==> src/rtl/sram_req_arbiter_if.sv <==
`default_nettype none
// +--------------------------------------------------------------------------+
// | Module      : sram_req_arbiter_if                                        |
// | Description : Bundle of every handshake/data signal around the SRAM      |
// |               request arbiter: two master address/data channels and the  |
// |               shared memory-controller port.                             |
// |   slave  modport : the arbiter's view (drives *_o, samples *_i)          |
// |   master modport : the surrounding world (masters + controller)          |
// | Revision    : 1.0 - initial release                                      |
// +--------------------------------------------------------------------------+
interface sram_req_arbiter_if #(
  parameter int ADDR_WIDTH = 12,
  parameter int DATA_WIDTH = 32
);
  // master 0 / master 1 address channels
  logic                  req0_addr_valid_i;
  logic                  req1_addr_valid_i;
  logic                  req0_addr_ready_o;
  logic                  req1_addr_ready_o;
  logic [ADDR_WIDTH-1:0] req0_addr_i;
  logic [ADDR_WIDTH-1:0] req1_addr_i;
  // master 0 / master 1 read-data channels
  logic                  req0_data_valid_o;
  logic                  req1_data_valid_o;
  logic                  req0_data_ready_i;
  logic                  req1_data_ready_i;
  logic [DATA_WIDTH-1:0] req0_data_o;
  logic [DATA_WIDTH-1:0] req1_data_o;
  // controller port
  logic                  mc_addr_valid_o;
  logic                  mc_addr_ready_i;
  logic [ADDR_WIDTH-1:0] mc_addr_o;
  logic                  mc_data_valid_i;
  logic                  mc_data_ready_o;
  logic [DATA_WIDTH-1:0] mc_data_i;
  // status
  logic                  err_o;

  modport slave (
    input  req0_addr_valid_i, req1_addr_valid_i, req0_addr_i, req1_addr_i,
    input  req0_data_ready_i, req1_data_ready_i,
    input  mc_addr_ready_i, mc_data_valid_i, mc_data_i,
    output req0_addr_ready_o, req1_addr_ready_o,
    output req0_data_valid_o, req1_data_valid_o, req0_data_o, req1_data_o,
    output mc_addr_valid_o, mc_addr_o, mc_data_ready_o, err_o
  );

  modport master (
    output req0_addr_valid_i, req1_addr_valid_i, req0_addr_i, req1_addr_i,
    output req0_data_ready_i, req1_data_ready_i,
    output mc_addr_ready_i, mc_data_valid_i, mc_data_i,
    input  req0_addr_ready_o, req1_addr_ready_o,
    input  req0_data_valid_o, req1_data_valid_o, req0_data_o, req1_data_o,
    input  mc_addr_valid_o, mc_addr_o, mc_data_ready_o, err_o
  );
endinterface
`default_nettype wire

==> src/rtl/sram_req_arbiter.sv <==
`default_nettype none
// +--------------------------------------------------------------------------+
// | Module      : sram_req_arbiter                                           |
// | Description : Shares one SRAM controller read port between two masters.  |
// |               Addresses are arbitrated (round-robin on ties), registered |
// |               onto the controller address channel and the grantee id is  |
// |               queued in a tag FIFO. Read data comes back in issue order  |
// |               and is steered combinationally to the owning master.       |
// | Ports       : clk   - clock, rising edge                                 |
// |               rst_n - asynchronous active-low reset                      |
// |               bus   - sram_req_arbiter_if.slave (masters + controller)   |
// | Config      : ARB_FIXED_PRIORITY_EN - port 0 always wins a tie           |
// | Revision    : 1.0 - initial release                                      |
// +--------------------------------------------------------------------------+
module sram_req_arbiter #(
  parameter int ADDR_WIDTH = 12,
  parameter int DATA_WIDTH = 32,
  parameter int TAG_DEPTH  = 4    // max outstanding reads, power of two >= 2
) (
  input  wire logic         clk,
  input  wire logic         rst_n,
  sram_req_arbiter_if.slave bus
);

  localparam int c_ptr_w = (TAG_DEPTH > 1) ? $clog2(TAG_DEPTH) : 1;
  localparam int c_cnt_w = c_ptr_w + 1;
  localparam logic [c_cnt_w-1:0] c_full_count = c_cnt_w'(TAG_DEPTH);

  typedef enum logic [0:0] {
    ST_IDLE  = 1'b0,   // output register empty
    ST_ISSUE = 1'b1    // mc_addr_o holds an address awaiting mc_addr_ready_i
  } state_t;

  state_t                r_state;
  state_t                w_state_nxt;
  logic                  w_mc_addr_valid;

  logic [ADDR_WIDTH-1:0] r_addr;
  logic [TAG_DEPTH-1:0]  r_tags;     // one owner bit per outstanding read
  logic [c_ptr_w-1:0]    r_wr_ptr;
  logic [c_ptr_w-1:0]    r_rd_ptr;
  logic [c_cnt_w-1:0]    r_count;
  logic                  r_err;

  logic                  w_fifo_full;
  logic                  w_fifo_empty;
  logic                  w_can_accept;
  logic                  w_winner;
  logic                  w_winner_valid;
  logic [ADDR_WIDTH-1:0] w_winner_addr;
  logic                  w_accept;
  logic                  w_head;
  logic                  w_pop;
  logic [DATA_WIDTH-1:0] w_rdata;

  // ---------------------------------------------------------------- arbitration
  assign w_fifo_full  = (r_count == c_full_count);
  assign w_fifo_empty = (r_count == '0);

  // The output register can be reloaded when empty, or in the same cycle the
  // controller takes its current content (back-to-back issue).
  assign w_can_accept = !w_fifo_full && ((r_state == ST_IDLE) || bus.mc_addr_ready_i);

`ifdef ARB_FIXED_PRIORITY_EN
  assign w_winner = !bus.req0_addr_valid_i;
`else
  logic r_last_grant;

  // On a tie the port that did not win last time is served.
  assign w_winner = (bus.req0_addr_valid_i && bus.req1_addr_valid_i) ? !r_last_grant
                                                                     : !bus.req0_addr_valid_i;

  always_ff @(posedge clk or negedge rst_n) begin
    if (!rst_n) begin
      r_last_grant <= 1'b1;   // makes port 0 win the first tie
    end else if (w_accept) begin
      r_last_grant <= w_winner;
    end
  end
`endif

  assign w_winner_valid = w_winner ? bus.req1_addr_valid_i : bus.req0_addr_valid_i;
  assign w_winner_addr  = w_winner ? bus.req1_addr_i       : bus.req0_addr_i;
  assign w_accept       = w_can_accept && w_winner_valid;

  assign bus.req0_addr_ready_o = w_can_accept && !w_winner && bus.req0_addr_valid_i;
  assign bus.req1_addr_ready_o = w_can_accept &&  w_winner && bus.req1_addr_valid_i;

  // ------------------------------------------------------------------------ FSM
  always_ff @(posedge clk or negedge rst_n) begin
    if (!rst_n) begin
      r_state <= ST_IDLE;
    end else begin
      r_state <= w_state_nxt;
    end
  end

  always_comb begin
    w_state_nxt     = r_state;
    w_mc_addr_valid = 1'b0;
    case (r_state)
      ST_IDLE: begin
        if (w_accept) begin
          w_state_nxt = ST_ISSUE;
        end
      end
      ST_ISSUE: begin
        w_mc_addr_valid = 1'b1;
        if (bus.mc_addr_ready_i && !w_accept) begin
          w_state_nxt = ST_IDLE;
        end
      end
      default: begin
        w_state_nxt = ST_IDLE;
      end
    endcase
  end

  // Address register only loads on an upstream handshake, so it stays stable
  // for as long as the controller back-pressures.
  always_ff @(posedge clk or negedge rst_n) begin
    if (!rst_n) begin
      r_addr <= '0;
    end else if (w_accept) begin
      r_addr <= w_winner_addr;
    end
  end

  assign bus.mc_addr_valid_o = w_mc_addr_valid;
  assign bus.mc_addr_o       = r_addr;

  // ------------------------------------------------------------------ tag FIFO
  assign w_head = r_tags[r_rd_ptr];
  assign w_pop  = bus.mc_data_valid_i && bus.mc_data_ready_o;

  always_ff @(posedge clk or negedge rst_n) begin
    if (!rst_n) begin
      r_tags   <= '0;
      r_wr_ptr <= '0;
      r_rd_ptr <= '0;
      r_count  <= '0;
    end else begin
      if (w_accept) begin
        r_tags[r_wr_ptr] <= w_winner;
        r_wr_ptr         <= r_wr_ptr + 1'b1;
      end
      if (w_pop) begin
        r_rd_ptr <= r_rd_ptr + 1'b1;
      end
      case ({w_accept, w_pop})
        2'b10:   r_count <= r_count + 1'b1;
        2'b01:   r_count <= r_count - 1'b1;
        default: r_count <= r_count;
      endcase
    end
  end

  // ----------------------------------------------------------------- data path
  assign w_rdata = bus.mc_data_i;

  assign bus.req0_data_o       = w_rdata;
  assign bus.req1_data_o       = w_rdata;
  assign bus.req0_data_valid_o = bus.mc_data_valid_i && !w_fifo_empty && !w_head;
  assign bus.req1_data_valid_o = bus.mc_data_valid_i && !w_fifo_empty &&  w_head;
  assign bus.mc_data_ready_o   = !w_fifo_empty &&
                                 (w_head ? bus.req1_data_ready_i : bus.req0_data_ready_i);

  // Data arriving with nothing outstanding is dropped and flagged until reset.
  always_ff @(posedge clk or negedge rst_n) begin
    if (!rst_n) begin
      r_err <= 1'b0;
    end else if (bus.mc_data_valid_i && w_fifo_empty) begin
      r_err <= 1'b1;
    end
  end

  assign bus.err_o = r_err;

endmodule
`default_nettype wire

==> src/flat_wrapper.sv <==
// flat-port wrapper written by rule: the top's interface ports become plain ports
module sram_req_arbiter_flat 
#(
  parameter int ADDR_WIDTH = 12,
  parameter int DATA_WIDTH = 32,
  parameter int TAG_DEPTH  = 4                                               
)
  (clk, rst_n, bus_req0_addr_valid_i, bus_req1_addr_valid_i, bus_req0_addr_i, bus_req1_addr_i, bus_req0_data_ready_i, bus_req1_data_ready_i, bus_mc_addr_ready_i, bus_mc_data_valid_i, bus_mc_data_i, bus_req0_addr_ready_o, bus_req1_addr_ready_o, bus_req0_data_valid_o, bus_req1_data_valid_o, bus_req0_data_o, bus_req1_data_o, bus_mc_addr_valid_o, bus_mc_addr_o, bus_mc_data_ready_o, bus_err_o);
  sram_req_arbiter_if #(.ADDR_WIDTH(ADDR_WIDTH), .DATA_WIDTH(DATA_WIDTH)) bus_i ();
  input  wire logic clk;
  input  wire logic rst_n;
  input wire logic [$bits(bus_i.req0_addr_valid_i)-1:0] bus_req0_addr_valid_i;
  input wire logic [$bits(bus_i.req1_addr_valid_i)-1:0] bus_req1_addr_valid_i;
  input wire logic [$bits(bus_i.req0_addr_i)-1:0] bus_req0_addr_i;
  input wire logic [$bits(bus_i.req1_addr_i)-1:0] bus_req1_addr_i;
  input wire logic [$bits(bus_i.req0_data_ready_i)-1:0] bus_req0_data_ready_i;
  input wire logic [$bits(bus_i.req1_data_ready_i)-1:0] bus_req1_data_ready_i;
  input wire logic [$bits(bus_i.mc_addr_ready_i)-1:0] bus_mc_addr_ready_i;
  input wire logic [$bits(bus_i.mc_data_valid_i)-1:0] bus_mc_data_valid_i;
  input wire logic [$bits(bus_i.mc_data_i)-1:0] bus_mc_data_i;
  output wire logic [$bits(bus_i.req0_addr_ready_o)-1:0] bus_req0_addr_ready_o;
  output wire logic [$bits(bus_i.req1_addr_ready_o)-1:0] bus_req1_addr_ready_o;
  output wire logic [$bits(bus_i.req0_data_valid_o)-1:0] bus_req0_data_valid_o;
  output wire logic [$bits(bus_i.req1_data_valid_o)-1:0] bus_req1_data_valid_o;
  output wire logic [$bits(bus_i.req0_data_o)-1:0] bus_req0_data_o;
  output wire logic [$bits(bus_i.req1_data_o)-1:0] bus_req1_data_o;
  output wire logic [$bits(bus_i.mc_addr_valid_o)-1:0] bus_mc_addr_valid_o;
  output wire logic [$bits(bus_i.mc_addr_o)-1:0] bus_mc_addr_o;
  output wire logic [$bits(bus_i.mc_data_ready_o)-1:0] bus_mc_data_ready_o;
  output wire logic [$bits(bus_i.err_o)-1:0] bus_err_o;
  assign bus_i.req0_addr_valid_i = bus_req0_addr_valid_i;
  assign bus_i.req1_addr_valid_i = bus_req1_addr_valid_i;
  assign bus_i.req0_addr_i = bus_req0_addr_i;
  assign bus_i.req1_addr_i = bus_req1_addr_i;
  assign bus_i.req0_data_ready_i = bus_req0_data_ready_i;
  assign bus_i.req1_data_ready_i = bus_req1_data_ready_i;
  assign bus_i.mc_addr_ready_i = bus_mc_addr_ready_i;
  assign bus_i.mc_data_valid_i = bus_mc_data_valid_i;
  assign bus_i.mc_data_i = bus_mc_data_i;
  assign bus_req0_addr_ready_o = bus_i.req0_addr_ready_o;
  assign bus_req1_addr_ready_o = bus_i.req1_addr_ready_o;
  assign bus_req0_data_valid_o = bus_i.req0_data_valid_o;
  assign bus_req1_data_valid_o = bus_i.req1_data_valid_o;
  assign bus_req0_data_o = bus_i.req0_data_o;
  assign bus_req1_data_o = bus_i.req1_data_o;
  assign bus_mc_addr_valid_o = bus_i.mc_addr_valid_o;
  assign bus_mc_addr_o = bus_i.mc_addr_o;
  assign bus_mc_data_ready_o = bus_i.mc_data_ready_o;
  assign bus_err_o = bus_i.err_o;
  sram_req_arbiter #(.ADDR_WIDTH(ADDR_WIDTH), .DATA_WIDTH(DATA_WIDTH), .TAG_DEPTH(TAG_DEPTH)) u_core (.clk(clk), .rst_n(rst_n), .bus(bus_i));
endmodule
==> config.mk <==
export PLATFORM = asap7
export DESIGN_NAME = sram_req_arbiter_flat
export DESIGN_NICKNAME = d
export VERILOG_FILES = /design/src/rtl/sram_req_arbiter_if.sv /design/src/rtl/sram_req_arbiter.sv /design/src/flat_wrapper.sv
export SDC_FILE = /design/constraint.sdc
export NUM_CORES = 1
export LEC_CHECK = 0
export BUFFER_PORTS_ARGS = -buffer_cell BUFx2_ASAP7_75t_R
export CAP_MARGIN = 20
export CORE_UTILIZATION = 47
export CORNER = TC
export CTS_BUF_LIST = BUFx16f_ASAP7_75t_R
export CTS_CLUSTER_DIAMETER = 10
export DETAILED_ROUTE_END_ITERATION = 10
export GPL_TIMING_DRIVEN = 0
export PLACE_DENSITY = 0.85
export SETUP_SLACK_MARGIN = 2.0
export SLEW_MARGIN = 10
export SYNTH_ARGS = -nofsm -noshare
export SYNTH_HDL_FRONTEND = slang
export SYNTH_SLANG_ARGS = --single-unit
==> constraint.sdc <==
# times in ps, capacitances in fF
create_clock -name clk -period 450 [get_ports clk]
set_input_delay 67.5 -clock clk [delete_from_list [all_inputs] [get_ports clk]]
set_output_delay 67.5 -clock clk [all_outputs]
set_load 2 [all_outputs]
==> flow_summary.yaml, run 1 <==
outcome:
  status: "finished clean"
place:
  preCtsSetupSlack_ps: 155
  dp.final_hpwl_um: 535
  gp_congestion: 0.521
  portBuffers: 114
  place_inst: 416
  placed_cell_area_um2: 38.0
synthesis:
  ys_async_sr_fraction_pct: 100
  ys_types: 25
  netlist.area_leader.share_pct: 36.5
  synth_top_area_cell: "DFFASRHQNx1"
  synth_area_leaders: "DFFASRHQNx1 (36%), BUFx2 (18%), AND2x2 (10%), OA21x2 (7.9%), OR3x1 (4.5%)"
  seq_area_frac_synth_pct: 36.5
  syn_inst: 223
  synth-seq-cells: 26
  ys_warn_count: 1
  ys.flop_type: "DFFASRHQNx1"
  synth_area_per_cell_um2: 0.121
  syn_area_um2: 27.0
global_routing:
  grt_use_total_pct: 8.24
  grt_pass1_vias: 2378
  grt_overflow_total: 0
  grt_pass1_wl_um: 965
  grt_max_degree: 27
clock_network:
  cts_buffers: 3
  tritoncts: "done"
  cts_resized: 0
  ctsHoldBuffers: 0
  cts_buffer_depth: 2
  cts_root_buf: "BUFx16f"
  cts_setup_buffers: 0
  worstSkewPairLatency_ps: 37
  htreeDepth: 1
  clkSinkCount: 26
  clk_pin_slew_ps: 11
cells_and_area:
  mostFrequentLayoutCells: "BUFx2 (182), AND2x2 (31), DFFASRHQNx1 (26), TIEHIx1 (26), INVx1 (23)"
  finalInstanceArea_um2: 39.0
  fillers: 306
  fin_cells: 420
  postLayoutCoreUtil_pct: 71.4
  register_area_um2: 9.86
  layout.nets: 431
  drive_gt1_share_pct: 68.0
  area_growth_pct: 44.4
  final_common_cell: "BUFx2"
  multi_input_area_um2: 10.9
  antenna_cells: 0
pwr:
  max-vdd-ir-drop_mv: 4.35
  p_sw_mw: 0.162
  combPwrFrac_pct: 52.8
  power_frac_clock_pct: 15.6
  power.leakage_nw: 29.4
  powerDensity_nw_per_um2: 11800
  power_mw: 0.461
  p_seq_share_pct: 31.7
  switching_share_pct: 35.0
  p_int_mw: 0.300
timing:
  drv_slew: 0
  worst_slack_ps: 128
  rsz0062_at_grt: "false"
  hold_viol: 0
  finalSetupViolations: 0
  fin_crit_sh_pct: 71.6
  finClkSkew_ps: 1.82
  tightest_slew_ps: 115
  timing.hold.ws_ps: 47.7
  post-route-min-period_ps: 322
  fmax_ghz: 3.10
  setup_tns_ps: 0
  maxSlewHeadroom_pct: 64.1
drt:
  finalWirelength_um: 623
  via_per_inst: 5.37
  wl_per_cell_um: 1.48
  drc: 0
  ant_nets: 0
  first_pass_iters: 3
  drt_iter0_markers: 41
  vias: 2257
die:
  initial_core_util_pct: 49.4
  die_w_um: 9.58
  core_area_um2: 54.7
  dieArea_um2: 91.8
  die_h_um: 9.58
  row_count: 27
  top_level_ports: 147
critical_path:
  crit_slowest_cell: "DFFASRHQNx1"
  cpPeakStageDelay_ps: 68
  crit_chain: "INVx1, AO211x2, AND3x1, OA21x2, BUFx2"
  path_max_fanout: 4
  crit_buf_inv: 2
  arrival_ps: 255
  crit_required_ps: 383
  worst-setup-path-type: "reg2out"
  crit_path_start_kind: "flip-flop"
  end_kind: "output port"
  path_delay_family: "flip-flops"
min_path:
  min_path_type: "in2async"
job:
  max_cap_viol_count: 0
[Yosys cell counts, types with 2 or more instances]
master and instances:
XOR2x2 2, AND2x2 31, AOI21x1 3, DFFASRHQNx1 26
NAND2x1 3, OA21x2 21, AND3x1 6, AO21x1 4
AO211x2 2, BUFx6f 2, BUFx2 68, OR3x1 14
OAI21x1 3, XNOR2x1 2, XNOR2x2 3, AOI211x1 2
INVx1 23
[worst paths after layout]
kind                                                    to                      startpoint  cells past startpoint  slack, ps
max reg2reg                  u_core.r_count[2]$_DFFE_PN0P_   u_core.r_count[1]$_DFFE_PN0P_                      6        175
min in group clk              u_core.bus.err_o$_DFFE_PN0P_             bus_mc_data_valid_i                      3         51
max in group asynchronous  u_core.r_last_grant$_DFFE_PN1P_                           rst_n                      1        346
min reg2reg                   u_core.bus.err_o$_DFFE_PN0P_    u_core.bus.err_o$_DFFE_PN0P_                      1         55
max                                    bus_mc_data_ready_o  u_core.r_rd_ptr[1]$_DFFE_PN0P_                      5        128
min                           u_core.bus.err_o$_DFFE_PN0P_                           rst_n                      1         48
[worst reg2reg max path: cells and delay by family, from the launching register on]
kind             cells  stage delay (ps)
AND/OR/NAND/NOR      3              102
XOR/XNOR             1               22
flip-flops           1               85
AO/OA/AOI/OAI        2               47
[cell type report]
| cell class | count | share of cell area, % |
|---|---|---|
| tie cells | 26 | 2.91 |
| clock inverters | 1 | 0.187 |
| multi-input cells | 103 | 27.9 |
| inverters | 23 | 2.58 |
| repair buffers | 114 | 21.3 |
| plain buffers | 70 | 13.4 |
| flip-flops and latches | 26 | 25.2 |
| well taps | 54 | 4.03 |
| clock buffers | 3 | 2.46 |
[metal layers]
metal	vias to the layer above	wire [um]	GRT usage [%]
M7	-	0	0
M6	0	0	0
M5	0	70	4.29
M4	86	102	5.11
M3	195	277	16.8
M2	1078	173	14.4
M1	898	-	-
[power by group through the flow]
stage	combinational, mW	sequential [mW]	clock [mW]
floorplan	0.188	0.145	0
global placement	0.241	0.147	0
detailed placement	0.244	0.148	0
CTS	0.245	0.146	0.0722
global route	0.256	0.148	0.0742
finish	0.243	0.146	0.0717
[logic make-up after synthesis]
family	Yosys count	synth area share, %
buf+inv	93	23.1
simple gates	58	19.5
compound gates	38	16.5
flops	26	36.5
xor+xnor	7	4.26
other cells	1	0.162
[flip-flops by register name, summed over array words and instances, names as in the netlist]
name,cells
u_core.bus.err_o,1
u_core.bus.mc_addr_o,12
u_core.r_count,3
u_core.r_last_grant,1
u_core.r_rd_ptr,2
u_core.r_state,1
u_core.r_tags,4
u_core.r_wr_ptr,2
(Power assumes the default switching activity.)
==> inputs of run 2 (changes only) <==
--- a/config.mk
+++ b/config.mk
@@ -7,13 +7,13 @@
 export LEC_CHECK = 0
 export BUFFER_PORTS_ARGS = -buffer_cell BUFx2_ASAP7_75t_R
 export CAP_MARGIN = 20
-export CORE_UTILIZATION = 47
+export CORE_UTILIZATION = 39
 export CORNER = TC
 export CTS_BUF_LIST = BUFx16f_ASAP7_75t_R
 export CTS_CLUSTER_DIAMETER = 10
 export DETAILED_ROUTE_END_ITERATION = 10
 export GPL_TIMING_DRIVEN = 0
-export PLACE_DENSITY = 0.85
+export PLACE_DENSITY = 0.75
 export SETUP_SLACK_MARGIN = 2.0
 export SLEW_MARGIN = 10
 export SYNTH_ARGS = -nofsm -noshare
==> constraint.sdc (replaced) <==
# times in ps, capacitances in fF
create_clock -name clk -period 286 [get_ports clk]
set_input_delay 42.9 -clock clk [delete_from_list [all_inputs] [get_ports clk]]
set_output_delay 42.9 -clock clk [all_outputs]
set_load 2 [all_outputs]
==> run 2 against run 1 <==
Die area rose by 16%; global-route usage decreased by 1.2 points; non-clock buffer count rose by 6; sequential share of layout area down 0.54 points; combinational power grew 69%; total power grew 63%; worst setup slack worse by 120 ps; clock skew rose by 0.067 ps; critical path type unchanged; largest cell class unchanged.
==> flow_summary.yaml, run 2 (synthesis gave the netlist of run 1 again) <==
global_routing:
  grt_use_total_pct: 7.06
  grt_pass1_wl_um: 1000
  grt_pass1_vias: 2340
  grt_overflow_total: 0
  grt_max_degree: 27
job:
  max_cap_viol_count: 0
pwr:
  switching_share_pct: 34.6
  power.leakage_nw: 30.3
  p_seq_share_pct: 30.1
  max-vdd-ir-drop_mv: 4.84
  p_sw_mw: 0.260
  p_int_mw: 0.491
  combPwrFrac_pct: 54.8
  powerDensity_nw_per_um2: 18800
  power_frac_clock_pct: 15.1
timing:
  hold_viol: 0
  fin_crit_sh_pct: 98.0
  setup_tns_ps: 0
  rsz0062_at_grt: "true"
  maxSlewHeadroom_pct: 62.6
  drv_slew: 0
  finClkSkew_ps: 1.88
  finalSetupViolations: 0
  post-route-min-period_ps: 280
  fmax_ghz: 3.57
  tightest_slew_ps: 120
drt:
  drt_iter0_markers: 30
  drc: 0
  vias: 2295
  wl_m2_um: 203
  first_pass_iters: 3
  via_per_inst: 5.31
  wl_m4_um: 96
  wl_m3_um: 271
  finalWirelength_um: 631
  ant_nets: 0
  wl_per_cell_um: 1.46
place:
  dp.final_hpwl_um: 531
  portBuffers: 114
  gp_congestion: 0.512
  place_inst: 422
cells_and_area:
  area_growth_pct: 47.6
  antenna_cells: 0
  drive_gt1_share_pct: 69.1
  final_common_cell: "BUFx2"
  layout.nets: 437
  largest_reg_flops: 12
  mostFrequentLayoutCells: "BUFx2 (180), AND2x2 (31), DFFASRHQNx1 (26), TIEHIx1 (26), INVx1 (22)"
  fin_cells: 432
  fillers: 407
critical_path:
  crit-reg2reg-launch: "u_core.r_count[2]$_DFFE_PN0P_"
  startpoint: "u_core.r_rd_ptr[1]$_DFFE_PN0P_"
  arrival_ps: 237
  end_kind: "output port"
  crit_required_ps: 243
  worst-setup-path-type: "reg2out"
  path_max_fanout: 4
  crit_path_start_kind: "flip-flop"
die:
  die_w_um: 10.3
  row_count: 30
  dieArea_um2: 107
  initial_core_util_pct: 40.4
  die_h_um: 10.3
  core_area_um2: 66.9
  top_level_ports: 147
clock_network:
  clk_pin_slew_ps: 12
  ctsHoldBuffers: 0
  htreeDepth: 1
  cts_root_buf: "BUFx16f"
  worstSkewPairLatency_ps: 38
  cts_buffers: 3
  tritoncts: "done"
  clkSinkCount: 26
  cts_buffer_depth: 2
min_path:
  min_path_type: "in2async"
outcome:
  status: "finished clean"
==> run 2: critical path, stage by stage, from the launching register on <==
cell and delay [ps]:
DFFASRHQNx1 70, AND2x2 33, AO211x2 25, AND3x4 27, OA21x2 24, BUFx3 19
==> run 2: routing by layer <==
layer,share of wire (%),track usage [%],vias to the layer above
M1,-,-,909
M3,43,13.0,202
M2,32,12.9,1114
M7,0,0,-
M5,9.5,4.32,0
M6,0,0,0
M4,15,4.68,70
==> run 2: power groups by stage <==
stage | Sequential (mW) | Combinational, mW | Clock, mW
3_5_place_dp | 0.233 | 0.384 | 0
6_report | 0.226 | 0.411 | 0.114
4_1_cts | 0.226 | 0.400 | 0.115
2_1_floorplan | 0.228 | 0.296 | 0
3_3_place_gp | 0.232 | 0.381 | 0
5_1_grt | 0.229 | 0.430 | 0.117
==> run 2: final cells by class <==
| cell class | count | area (um^2) | share of cell area, % |
|---|---|---|---|
| Buffer | 70 | 5.26 | 13.2 |
| Tie cell | 26 | 1.14 | 2.85 |
| Timing Repair Buffer | 120 | 8.85 | 22.2 |
| Sequential cell | 26 | 9.86 | 24.7 |
| Clock buffer | 3 | 0.962 | 2.41 |
| Inverter | 23 | 1.02 | 2.56 |
| Clock inverter | 1 | 0.0729 | 0.183 |
| Multi-Input combinational cell | 103 | 11.0 | 27.5 |
| Tap cell | 60 | 1.75 | 4.38 |
==> run 2: repair_timing <==
item	CTS	global route
setup endpoints to repair	2	2
setup buffers	3	3
resized for setup	2	3
pin swaps	0	5
==> run 2: path summary, 6_finish.rpt <==
path | end | slack [ps] | cells past startpoint
worst max-delay path | bus_mc_data_ready_o | 6 | 5
worst min-delay path | u_core.bus.mc_addr_o[6]$_DFFE_PN0P_ | 20 | 1
worst max register to register | u_core.r_count[2]$_DFFE_PN0P_ | 23 | 6
worst min register to register | u_core.bus.err_o$_DFFE_PN0P_ | 57 | 1
max in group asynchronous | u_core.r_last_grant$_DFFE_PN1P_ | 205 | 1
min in group clk | u_core.bus.err_o$_DFFE_PN0P_ | 26 | 3
==> run 2: stage by stage <==
stage	utilization [%]	power (mW)	setup slack, ps	area [um^2]	hold WS, ps
final	59.6	0.751	5.80	39.9	20.2
after global routing	59.6	0.777	1.28	39.9	26.1
after CTS	59.0	0.741	1.24	39.5	24.6
after detailed placement	57.1	0.616	11.0	38.2	57.0
after global placement	57.1	0.612	11.8	38.2	55.9
after floorplan	-	0.524	19.3	28.1	16.2
==> inputs of run 3 (changes only) <==
--- a/config.mk
+++ b/config.mk
@@ -12,7 +12,6 @@
 export CTS_BUF_LIST = BUFx16f_ASAP7_75t_R
 export CTS_CLUSTER_DIAMETER = 10
 export DETAILED_ROUTE_END_ITERATION = 10
-export GPL_TIMING_DRIVEN = 0
 export PLACE_DENSITY = 0.75
 export SETUP_SLACK_MARGIN = 2.0
 export SLEW_MARGIN = 10
==> run 3 against run 2 <==
Combinational power decreased by 11%; worst setup slack better by 1.9 ps; via count is 23% lower.
==> flow_summary.yaml, run 3 (synthesis gave the netlist of run 1 again) <==
outcome:
  status: "finished clean"
drt:
  first_pass_iters: 3
  drt_iter0_markers: 15
  vias: 1760
  wl_per_cell_um: 1.49
  via_per_inst: 5.81
  drc: 0
  finalWirelength_um: 452
  ant_nets: 0
  wl_m4_um: 39
  wl_m2_um: 167
  wl_m3_um: 210
cells_and_area:
  layout.nets: 308
  drive_gt1_share_pct: 52.7
  mostFrequentLayoutCells: "BUFx2 (49), AND2x2 (31), DFFASRHQNx1 (26), TIEHIx1 (26), INVx1 (22)"
  postLayoutCoreUtil_pct: 45.4
  antenna_cells: 0
  final_common_cell: "BUFx2"
  area_growth_pct: 12.5
  largest_reg_flops: 12
timing:
  fmax_ghz: 3.59
  setup_tns_ps: 0
  fin_crit_sh_pct: 97.3
  post-route-min-period_ps: 278
  finClkSkew_ps: 1.63
  maxSlewHeadroom_pct: 63.2
  hold_viol: 0
  rsz0062_at_grt: "false"
  tightest_slew_ps: 118
  drv_slew: 0
  finalSetupViolations: 0
job:
  max_cap_viol_count: 0
clock_network:
  cts_buffer_depth: 2
  worstSkewPairLatency_ps: 37
  clk_pin_slew_ps: 12
  clkSinkCount: 26
  cts_root_buf: "BUFx16f"
  htreeDepth: 1
  ctsHoldBuffers: 0
  cts_buffers: 3
  tritoncts: "done"
critical_path:
  arrival_ps: 235
  worst-setup-path-type: "reg2out"
  crit_required_ps: 243
  crit_path_start_kind: "flip-flop"
  end_kind: "output port"
  path_max_fanout: 4
pwr:
  power_frac_clock_pct: 16.1
  combPwrFrac_pct: 51.6
  max-vdd-ir-drop_mv: 5.37
  p_sw_mw: 0.242
  switching_share_pct: 34.3
  p_seq_share_pct: 32.2
  powerDensity_nw_per_um2: 23200
  power_mw: 0.707
  power.leakage_nw: 21.3
  p_int_mw: 0.465
global_routing:
  grt_pass1_vias: 1663
  grt_overflow_total: 0
  grt_pass1_wl_um: 717
  grt_use_total_pct: 5.14
  grt_max_degree: 27
die:
  core_area_um2: 66.9
  row_count: 30
  dieArea_um2: 107
  die_h_um: 10.3
  top_level_ports: 147
  die_w_um: 10.3
  initial_core_util_pct: 40.4
place:
  gp_congestion: 0.511
  portBuffers: 50
  dp.final_hpwl_um: 352
min_path:
  min_path_type: "in2async"
-- run 3: cell count changes in the layout (fill, tap and decap cells not counted), sizes merged --
cell and change:
BUF -129
-- run 3: power groups by stage --
stage | Clock (mW) | Combinational, mW | Sequential (mW)
floorplan | 0 | 0.296 | 0.228
global placement | 0 | 0.348 | 0.229
detailed placement | 0 | 0.350 | 0.230
CTS | 0.114 | 0.355 | 0.228
global route | 0.118 | 0.383 | 0.232
finish | 0.114 | 0.365 | 0.228
-- run 3: per-layer routing --
layer	global-route usage (%)	vias to the layer above	part of all wire [%]
M2	10.5	890	37
M5	2.45	6	7.7
M3	10.2	83	46
M7	0	-	0
M4	1.98	129	8.6
M6	0.121	0	0
M1	-	652	-
-- run 3: layout make-up --
class	instances	area [um^2]
Sequential cell	26	9.86
Clock inverter	1	0.0729
Multi-Input combinational cell	103	11.0
Inverter	23	1.02
Tie cell	26	1.14
Fill cell	354	36.5
Clock buffer	3	0.962
Timing Repair Buffer	61	4.62
Tap cell	60	1.75
-- run 3: critical path, stage by stage, from the launching register on --
cell	delay, ps
DFFASRHQNx1	71
AND2x2	32
AO211x2	26
AND3x4	27
OA21x2	24
BUFx3	19
-- run 3: repair_timing --
action / 4_1_cts / 5_1_grt
resized for setup: 2 / 2
hold endpoints to repair: 0 / 0
pin swaps: 1 / 4
endpoints found under the setup margin: 1 / 1
gates cloned: 0 / 0
setup buffers: 1 / 3
-- run 3: path summary, 6_finish.rpt --
kind / from / to / slack (ps) / cells past startpoint
max: u_core.r_rd_ptr[1]$_DFFE_PN0P_ / bus_mc_data_ready_o / 8 / 5
min: rst_n / u_core.bus.mc_addr_o[6]$_DFFE_PN0P_ / 22 / 1
max reg2reg: u_core.r_rd_ptr[1]$_DFFE_PN0P_ / u_core.r_count[2]$_DFFE_PN0P_ / 25 / 7
min reg2reg: u_core.bus.err_o$_DFFE_PN0P_ / u_core.bus.err_o$_DFFE_PN0P_ / 56 / 1
min in group clk: bus_mc_data_valid_i / u_core.bus.err_o$_DFFE_PN0P_ / 26 / 3
max in group asynchronous: rst_n / u_core.r_last_grant$_DFFE_PN1P_ / 207 / 1
-- run 3: metrics by stage --
stage | std cells | hold slack [ps] | instance area, um^2 | setup WS [ps]
floorplan | 248 | 16.2 | 28.1 | 19.3
CTS | 300 | 24.9 | 30.0 | 2.36
global route | 303 | 26.0 | 30.4 | 2.20
detailed placement | 295 | 55.8 | 28.9 | 18.5
global placement | 295 | 56.0 | 28.9 | 22.8
finish | 303 | 21.8 | 30.4 | 7.71
